--- config.mk ---
export PLATFORM = asap7
export DESIGN_NAME = digit_counter_ctrl
export DESIGN_NICKNAME = d
export VERILOG_FILES = /design/src/rtl/digit_counter_ctrl.sv
export SDC_FILE = /design/constraint.sdc
export NUM_CORES = 1
export LEC_CHECK = 0
export BUFFER_PORTS_ARGS = -buffer_cell BUFx2_ASAP7_75t_R
export CAP_MARGIN = 25
export CORE_MARGIN = 0.5
export CORE_UTILIZATION = 55
export CORNER = BC
export DETAILED_ROUTE_END_ITERATION = 6
export HOLD_SLACK_MARGIN = 12.0
export PLACE_DENSITY = 0.79
export RECOVER_POWER = 25
export SYNTH_ARGS = -nofsm -noshare
export SYNTH_HDL_FRONTEND = slang
export SYNTH_SLANG_ARGS = --single-unit
--- constraint.sdc ---
# times in ps, capacitances in fF
create_clock -name clk -period 310 [get_ports clk]
set_input_delay 46.5 -clock clk [delete_from_list [all_inputs] [get_ports clk]]
set_output_delay 46.5 -clock clk [all_outputs]
set_load 2 [all_outputs]
--- src/rtl/digit_counter_ctrl.sv ---
// Single-digit up/down counter feeding the HEX0 7-segment decoder.
// One push-button starts and pauses counting. The dir switch sets the count
// direction and the clr switch returns the counter to the idle dash code (10).
module digit_counter_ctrl #(
    parameter int unsigned CLK_DIV   = 50_000_000,
    parameter int unsigned DB_CYCLES = 500_000
) (
    input  logic       clk,
    input  logic       rst,
    input  logic       key_n,
    input  logic       dir,
    input  logic       clr,
    output logic [3:0] code,
    output logic       running
);

    localparam int unsigned PW = (CLK_DIV   > 1) ? $clog2(CLK_DIV)   : 1;
    localparam int unsigned DW = (DB_CYCLES > 1) ? $clog2(DB_CYCLES) : 1;

    localparam logic [PW-1:0] PRESC_LAST = PW'(CLK_DIV - 1);
    localparam logic [DW-1:0] DB_LAST    = DW'(DB_CYCLES - 1);
    localparam logic [3:0]    CODE_DASH  = 4'd10;

    typedef enum logic [1:0] {
        ST_IDLE,
        ST_RUN,
        ST_PAUSE
    } state_t;

    logic          key_meta_q, key_sync_q;
    logic          dir_meta_q, dir_sync_q;
    logic          clr_meta_q, clr_sync_q;

    logic [DW-1:0] db_cnt_q, db_cnt_d;
    logic          db_level_q, db_level_d;
    logic          db_prev_q;
    logic          press_q;

    state_t        state_q;
    logic [3:0]    code_q;
    logic          running_q;
    logic [PW-1:0] presc_q;

    logic          tick;
    logic [3:0]    step_code;

    // Two-flop synchronizers for the asynchronous switch and button inputs.
    always_ff @(posedge clk or posedge rst) begin
        if (rst) begin
            key_meta_q <= 1'b1;
            key_sync_q <= 1'b1;
            dir_meta_q <= 1'b0;
            dir_sync_q <= 1'b0;
            clr_meta_q <= 1'b0;
            clr_sync_q <= 1'b0;
        end else begin
            key_meta_q <= key_n;
            key_sync_q <= key_meta_q;
            dir_meta_q <= dir;
            dir_sync_q <= dir_meta_q;
            clr_meta_q <= clr;
            clr_sync_q <= clr_meta_q;
        end
    end

    // Debounce: the new level is accepted after DB_CYCLES consecutive differing samples.
    always_comb begin
        db_cnt_d   = '0;
        db_level_d = db_level_q;
        if (key_sync_q != db_level_q) begin
            if (db_cnt_q == DB_LAST) begin
                db_level_d = key_sync_q;
            end else begin
                db_cnt_d = db_cnt_q + 1'b1;
            end
        end
    end

    // Debounce state and the registered press pulse, raised one cycle after the level falls.
    always_ff @(posedge clk or posedge rst) begin
        if (rst) begin
            db_cnt_q   <= '0;
            db_level_q <= 1'b1;
            db_prev_q  <= 1'b1;
            press_q    <= 1'b0;
        end else begin
            db_cnt_q   <= db_cnt_d;
            db_level_q <= db_level_d;
            db_prev_q  <= db_level_q;
            press_q    <= db_prev_q & ~db_level_q;
        end
    end

    // Count-rate tick and the next digit in the selected direction.
    always_comb begin
        tick = (presc_q == PRESC_LAST);
        if (dir_sync_q) begin
            step_code = (code_q == 4'd9) ? 4'd0 : code_q + 4'd1;
        end else begin
            step_code = (code_q == 4'd0) ? 4'd9 : code_q - 4'd1;
        end
    end

    // Control FSM with registered outputs. Priority is clear, then press, then tick.
    always_ff @(posedge clk or posedge rst) begin
        if (rst) begin
            state_q   <= ST_IDLE;
            code_q    <= CODE_DASH;
            running_q <= 1'b0;
            presc_q   <= '0;
        end else if (clr_sync_q) begin
            state_q   <= ST_IDLE;
            code_q    <= CODE_DASH;
            running_q <= 1'b0;
            presc_q   <= '0;
        end else begin
            case (state_q)
                ST_IDLE: begin
                    presc_q <= '0;
                    if (press_q) begin
                        state_q   <= ST_RUN;
                        code_q    <= 4'd0;
                        running_q <= 1'b1;
                    end
                end
                ST_RUN: begin
                    if (press_q) begin
                        state_q   <= ST_PAUSE;
                        running_q <= 1'b0;
                        presc_q   <= '0;
                    end else if (tick) begin
                        code_q  <= step_code;
                        presc_q <= '0;
                    end else begin
                        presc_q <= presc_q + 1'b1;
                    end
                end
                ST_PAUSE: begin
                    presc_q <= '0;
                    if (press_q) begin
                        state_q   <= ST_RUN;
                        running_q <= 1'b1;
                    end
                end
                default: begin
                    state_q   <= ST_IDLE;
                    code_q    <= CODE_DASH;
                    running_q <= 1'b0;
                    presc_q   <= '0;
                end
            endcase
        end
    end

    assign code    = code_q;
    assign running = running_q;

endmodule
======== Word-level counts from Yosys, hierarchy flattened ========
Cells that the tools add are included.
cells by class
  $add $sub $neg .......................... 4
  equality and inequality tests ........... 12
  mux-type cells .......................... 22
  bitwise operators ....................... 2
  reductions and logical operators ........ 6
operators by type and width
  kind                                                  count
  2-to-1 mux 26 bit                                     4
  2-to-1 mux 19 bit                                     2
  2-to-1 mux 4 bit                                      7
  adder 26 x 1 -> 26 bit (second input constant)        1
  equality test 26 bit (second input constant)          1
  adder 19 x 1 -> 19 bit (second input constant)        1
  equality test 19 bit (second input constant)          1
  != test 3 bit (second input constant)                 4
  one-hot mux 4 bit (3 select lines)                    1
  2-to-1 mux 2 bit                                      3
  adder 4 x 1 -> 4 bit (second input constant)          1
  equality test 4 bit (second input constant)           1
  zero test 4 bit                                       1
  one-hot mux 2 bit (2 select lines)                    1
  AND reduction 2 bit                                   2
  AND reduction 4 bit                                   1
  subtractor 4 x 1 -> 4 bit (second input constant)     1
  2-to-1 mux 1 bit                                      3
  != test 3 x 1 -> 1 bit (second input constant)        1
  equality test 2 x 1 -> 1 bit (second input constant)  1
  equality test 2 bit (second input constant)           1
  zero test 2 bit                                       1
  != test 2 bit (second input constant)                 1
  one-hot mux 1 bit (2 select lines)                    1
  other kinds (4)                                       4
word-level totals
  flip-flop bits (word level) ............. 61
  input port bits ......................... 5
  output and inout bits ................... 5

======== Depth between registers and ports, before layout ========
Gate-level depths: netlist (run 1).
  depth after elaboration ................. 7
  mapped depth ............................ 7
  mapped depth without buffers ............ 5

======== Least setup slack after synthesis (run 1) ========
OpenSTA, ideal clock, no wires.
  path kind ............................... reg-to-reg
  start point ............................. register presc_q[0]
  end point ............................... register presc_q[25]
  library setup time ...................... 14.6 ps
  arrival time ............................ 213.2 ps
  setup slack ............................. 82.3 ps
  stages on the path, launching flop included .. 6
  buffers on the path ..................... 0
  clock period less this slack ............ 227.7 ps
  path through ............................ DFFASRHQNx1 > OR5x2 > OR4x2 > OR5x1 > XOR2x2 > AND2x4
between the ends
  longest elaborated chain between the ends .. 5
  elaborated cells between the ends (all ways) .. 6
  classes of those cells .................. 1 x add/sub; 1 x eq/ne; 4 x mux
ends and longest elaborated chain
  element                                                         RTL line  source
  start, declared                                                 42        logic [PW-1:0] presc_q;
  start signal, assigned                                          135       presc_q <= presc_q + 1'b1;
  adder 26 x 1 -> 26 bit or equality test 26 bit (tied branches)  135, 96
  2-to-1 mux 26 bit (*)                                           131       end else if (tick) begin
  2-to-1 mux 26 bit (*)                                           127       if (press_q) begin
  2-to-1 mux 26 bit (*)                                           117       case (state_q)
  2-to-1 mux 26 bit (*)                                           111       end else if (clr_sync_q) begin
Every way passes the cells marked *; elsewhere a longest branch is shown, timed or not.
A chain may end at the register's enable or synchronous reset.

======== Worst setup path in the final report (run 1) ========
Same ends and word-level chain as after synthesis.

==> impl_metrics.ini, run 1 <==
[synthesis]
seq_area_frac_synth_pct = 50.3
syn_area_sq_um = 45.2
ys_types = 35
synth-seq-cells = 60
syn_avg_cell_area_sq_um = 0.155
yosys_warnings = 1
synth_ff_type = DFFASRHQNx1
ys_async_sr_fraction_pct = 100
netlist_instances = 291

[cells_and_area]
layout-drive-gt1-share_pct = 25.6
finalNetCount = 371
antennaDiodeCount = 0
final_cell_area_sq_um = 51.8
synthToLayoutAreaGrowth_pct = 14.6
fin_cells = 437
final_cell_mix = DFFASRHQNx1 (60), TIEHIx1 (60), AND3x1 (35)

[detailed_routing]
ant_nets = 0
wl_m3_um = 352
finalWirelength_um = 680
drtIter0Drc = 77
routed-wl-m4_um = 50
vias = 2907
wl_m2_um = 260
post_drt_via_cell_ratio = 6.65
drc_errors = 0
drt-wirelength-per-cell_um = 1.56
first_pass_iters = 3

[global_routing]
grt_pass1_vias = 2602
grt_max_degree = 41
grt_usage_pct = 8.95
grt_pass1_wl_um = 1150
overflow = 0

[status]
outcome = finished, final reports clean

[clock_network]
h-tree-depth = 3
ctsResizeCount = 0
clock_latency_ps = 45
cts_tree = done
cts-buffers-inserted = 9
clock_sinks = 60
cts-root-buf = BUFx2
path_clk_slew_ps = 24
cts_setup_buffers = 0
clockBufferDepth = 2

[setup_path]
cp_cell_sequence = OR5x2 -> OR4x2 -> OR5x1 -> XOR2x2 -> AND2x4
cp.required_ps = 341
cp.arrival_ps = 271
critPathLaunchType = register
cp_max_fo = 6
slowest_delay_ps = 56
critical_path.top_delay_family = simple AND/OR/NAND/NOR gates
critPathBufInv = 0
r2r_setup_slack_ps = 69
path_class = reg2reg
critPathCaptureType = register
crit_slowest_cell = DFFASRHQNx1

[sta]
rsz0062_at_grt = no
finalClockSkew_ps = 3.97
worst_slew_pin_slew_ps = 272
maxSlewViolCount = 0
fin_crit_sh_pct = 77.6
maxSlewHeadroom_pct = 15.1
finalHoldViolations = 0
clock.fmax_mhz = 4160
fin_tns_setup_ps = 0
period_needed_ps = 241
setup_violations = 0

[place]
place_inst = 415
io_buffers = 9
place_area_sq_um = 49.6
dp.final_hpwl_um = 476
gp_congestion = 0.577

[die]
rows = 33
coreArea_sq_um = 80.4
boundaryPins = 10
start_util_pct = 56.2
die_h_um = 10.1
die-area_sq_um = 101
die_w_um = 10.1

[worst_hold_path]
hold_path.class = in2reg

[pwr]
power.leakage_nw = 23.5
vdd_ir_drop_max_mv = 2.86
p_per_area_nw_per_um2 = 8170
p_total_uw = 423

[job]
max_cap_viol_count = 0
==> path summary, 6_finish.rpt <==
path / from / to / cells past startpoint
max in group asynchronous: rst / db_level_q$_DFFE_PP1P_ / 2
min in group asynchronous: rst / dir_sync_q$_DFF_PP0_ / 2
worst min register to register: key_meta_q$_DFF_PP1_ / key_sync_q$_DFF_PP1_ / 1
worst max register to register: presc_q[0]$_DFF_PP0_ / presc_q[25]$_DFF_PP0_ / 5
worst min-delay path: clr / clr_meta_q$_DFF_PP0_ / 3
worst max-delay path: presc_q[0]$_DFF_PP0_ / presc_q[25]$_DFF_PP0_ / 5
==> power breakdown <==
group / leakage, nW / internal (mW) / switching (mW)
clock network: 1.31 / 0.118 / 0.107
logic: 16.0 / 0.00674 / 0.0164
registers: 6.16 / 0.171 / 0.00340
total: 23.5 / 0.296 / 0.127
==> worst reg2reg max path, stage delays in order (launching register included) <==
cell         delay [ps]
DFFASRHQNx1          56
OR5x2                48
OR4x2                43
OR5x1                39
XOR2x2               27
AND2x4               13
==> layer usage <==
metal | global-route usage (%) | vias to the layer above | share of wire [%]
M7 | 0 | - | 0
M6 | 0 | 0 | 0
M5 | 3.37 | 0 | 2.5
M4 | 1.95 | 19 | 7.4
M3 | 17.8 | 136 | 52
M2 | 21.0 | 1649 | 38
M1 | - | 1103 | -
==> layout make-up <==
type | count | area, sq um
inverter | 21 | 0.919
timing repair buffer | 16 | 1.18
tie | 60 | 2.62
tap | 66 | 1.92
clock inverter | 2 | 0.160
sequential | 60 | 22.7
fill | 422 | 28.6
multi-input combinational | 198 | 20.7
clock buffer | 14 | 1.55
==> state kept, by name, summed over array words and instances, names as in the netlist <==
signal and cells:
clr_meta_q 1, presc_q 26, dir_meta_q 1, db_level_q 1
key_sync_q 1, press_q 1, db_prev_q 1, clr_sync_q 1
code 4, db_cnt_q 19, dir_sync_q 1, key_meta_q 1
state_q 2
==> synthesized netlist by cell type (3+ instances only) <==
library cell / n / area [sq um]
OAI21x1: 13 / 1.52
DFFASRHQNx1: 60 / 22.7
NAND2x1: 27 / 2.36
AND2x2: 16 / 1.40
AND4x1: 9 / 0.919
AND3x1: 35 / 3.06
OR4x2: 4 / 0.467
AND2x4: 3 / 0.437
OR4x1: 11 / 1.12
OR2x2: 9 / 0.787
XOR2x2: 10 / 1.60
NOR2x1: 4 / 0.350
XNOR2x2: 3 / 0.481
BUFx2: 10 / 0.729
INVx1: 21 / 0.919
OA21x2: 5 / 0.510
OR3x1: 20 / 1.75
AO21x1: 3 / 0.262
OA211x2: 5 / 0.583
OR5x1: 4 / 0.467
==> per-stage QoR <==
step / worst slack, ps / util [%] / hold WS (ps)
after floorplan: 82.3 / - / 30.8
after global placement: 77.8 / 61.8 / 31.1
after detailed placement: 75.0 / 61.8 / 31.1
after CTS: 69.6 / 64.4 / 20.8
after global routing: 63.9 / 64.4 / 18.7
final: 69.4 / 64.4 / 21.9
==> logic make-up after synthesis <==
| kind of cell | Yosys count | share of synthesized area (%) |
|---|---|---|
| compound gates | 33 | 9.07 |
| xor+xnor | 14 | 5.00 |
| buf+inv | 32 | 3.84 |
| flops | 60 | 50.3 |
| other cells | 1 | 0.0968 |
| simple gates | 151 | 31.7 |
==> what timing repair did <==
item,in CTS,in global routing
hold endpoints to repair,3,0
hold buffers,6,0
setup endpoints to repair,0,0
Note: power is estimated with default switching activity, not from simulation.
==> run 2: changes to the inputs <==
- PLACE_DENSITY: 0.79 -> 0.82
- clock period: 310 -> 210 ps (I/O delays scaled with it)
==> run 2 against run 1 <==
  * Clock skew increased by 0.39 ps
  * The run now ends with setup timing unresolved
  * Die area unchanged
  * Cell count increased by 11%
==> impl_metrics.ini, run 2 (synthesized netlist as in run 1, its figures left out) <==
[die]
boundaryPins = 10
die-area_sq_um = 101
die_w_um = 10.1
start_util_pct = 56.2
rows = 33
coreArea_sq_um = 80.4
die_h_um = 10.1

[global_routing]
grt_usage_pct = 9.77
grt_max_degree = 29
grt_pass1_wl_um = 1250
overflow = 0
grt_pass1_vias = 2866

[place]
dp.final_hpwl_um = 549
place_inst = 454
gp_congestion = 0.549
place_worst_setup_slack_ps = -1.67
place_area_sq_um = 53.1
io_buffers = 9

[detailed_routing]
vias = 3142
first_pass_iters = 2
top_layer_used = M5
wl_m3_um = 397
ant_nets = 0
wl_m2_um = 289
finalWirelength_um = 756
drc_errors = 0
routed-wl-m4_um = 55
post_drt_via_cell_ratio = 6.47
drt-wirelength-per-cell_um = 1.56
drtIter0Drc = 67

[sta]
fin_crit_sh_pct = 101
maxSlewHeadroom_pct = 44.6
finalClockSkew_ps = 4.35
rsz0062_at_grt = yes
maxSlewViolCount = 0
period_needed_ps = 213
worst_slew_pin_slew_ps = 177
clock.fmax_mhz = 4700
hold_ws_ps = 19.6
setup_violations = 2
worst_slack_ps = -2.87
finalHoldViolations = 0
fin_tns_setup_ps = -5.18

[status]
violations = setup timing
outcome = complete, but fails checks

[clock_network]
path_clk_slew_ps = 22
clock_latency_ps = 45
cts-root-buf = BUFx2
cts-buffers-inserted = 9
clockBufferDepth = 2
cts_tree = done
h-tree-depth = 3
clock_sinks = 60

[cells_and_area]
final_cell_area_sq_um = 56.3
antennaDiodeCount = 0
multi_input_area_sq_um = 20.8
finalNetCount = 421
final_cell_mix = DFFASRHQNx1 (60), TIEHIx1 (60), BUFx3 (43)
synthToLayoutAreaGrowth_pct = 24.5
regMostFlops = presc_q
largest_reg_flops = 26
fin_cells = 486
seq_area_sq_um = 22.7
utilization_pct = 70.0
fillCellCount = 381
layout-drive-gt1-share_pct = 34.3

[setup_path]
path_class = reg2reg
cp.required_ps = 241
critical_path.top_delay_family = simple AND/OR/NAND/NOR gates
cp.arrival_ps = 244
crit_slowest_cell = DFFASRHQNx1
slowest_delay_ps = 45
cp_cell_sequence = OR5x2 -> OR4x2 -> OR3x4 -> XOR2x2 -> AND2x4
cp_max_fo = 3
critPathCaptureType = register
critPathLaunchType = register
critPathBufInv = 0

[pwr]
power.leakage_nw = 30.8
vdd_ir_drop_max_mv = 3.28
p_per_area_nw_per_um2 = 11000
p_total_uw = 620

[worst_hold_path]
hold_path.class = in2reg

[job]
max_cap_viol_count = 0
run 2: layout make-up:
class                           count  area share, %
Tie cell                           60           4.66
Inverter                           21           1.63
Timing Repair Buffer               65           9.92
Multi-Input combinational cell    199           37.1
Clock buffer                       15           2.88
Tap cell                           66           3.42
Sequential cell                    60           40.4
run 2: worst register-to-register path, stage delays in order, from the launching register on:
cell	delay, ps
DFFASRHQNx1	45
OR5x2	42
OR4x2	36
OR3x4	37
XOR2x2	26
AND2x4	13
run 2: worst paths after layout:
path | startpoint | endpoint | slack (ps) | cells after the start
hold reg to reg | dir_meta_q$_DFF_PP0_ | dir_sync_q$_DFF_PP0_ | 31 | 1
setup / recovery | presc_q[4]$_DFF_PP0_ | presc_q[20]$_DFF_PP0_ | -3 | 5
max in group asynchronous | rst | presc_q[17]$_DFF_PP0_ | 83 | 4
min in group asynchronous | rst | db_cnt_q[16]$_DFF_PP0_ | 41 | 3
setup reg to reg | presc_q[4]$_DFF_PP0_ | presc_q[20]$_DFF_PP0_ | -3 | 5
hold / removal | dir | dir_meta_q$_DFF_PP0_ | 20 | 4
run 2: repair_timing:
item	CTS	global route
resized for setup	1	2
setup endpoints to repair	6	22
cloned	0	1
hold buffers	10	0
setup buffers	2	4
pin swaps	6	7
endpoints found under the hold margin	23	0
run 2: per-layer routing:
layer	up-vias	track usage (%)
M1	1205	-
M5	0	3.12
M4	18	2.07
M3	161	20.1
M7	-	0
M2	1758	22.7
M6	0	0
run 2: power by group:
group | total (mW) | switching, mW | leakage, nW | internal, mW
clock | 0.321 | 0.146 | 1.24 | 0.175
sequential | 0.255 | 0.00283 | 6.16 | 0.252
combinational | 0.0436 | 0.0282 | 23.4 | 0.0153
total | 0.620 | 0.177 | 30.8 | 0.442
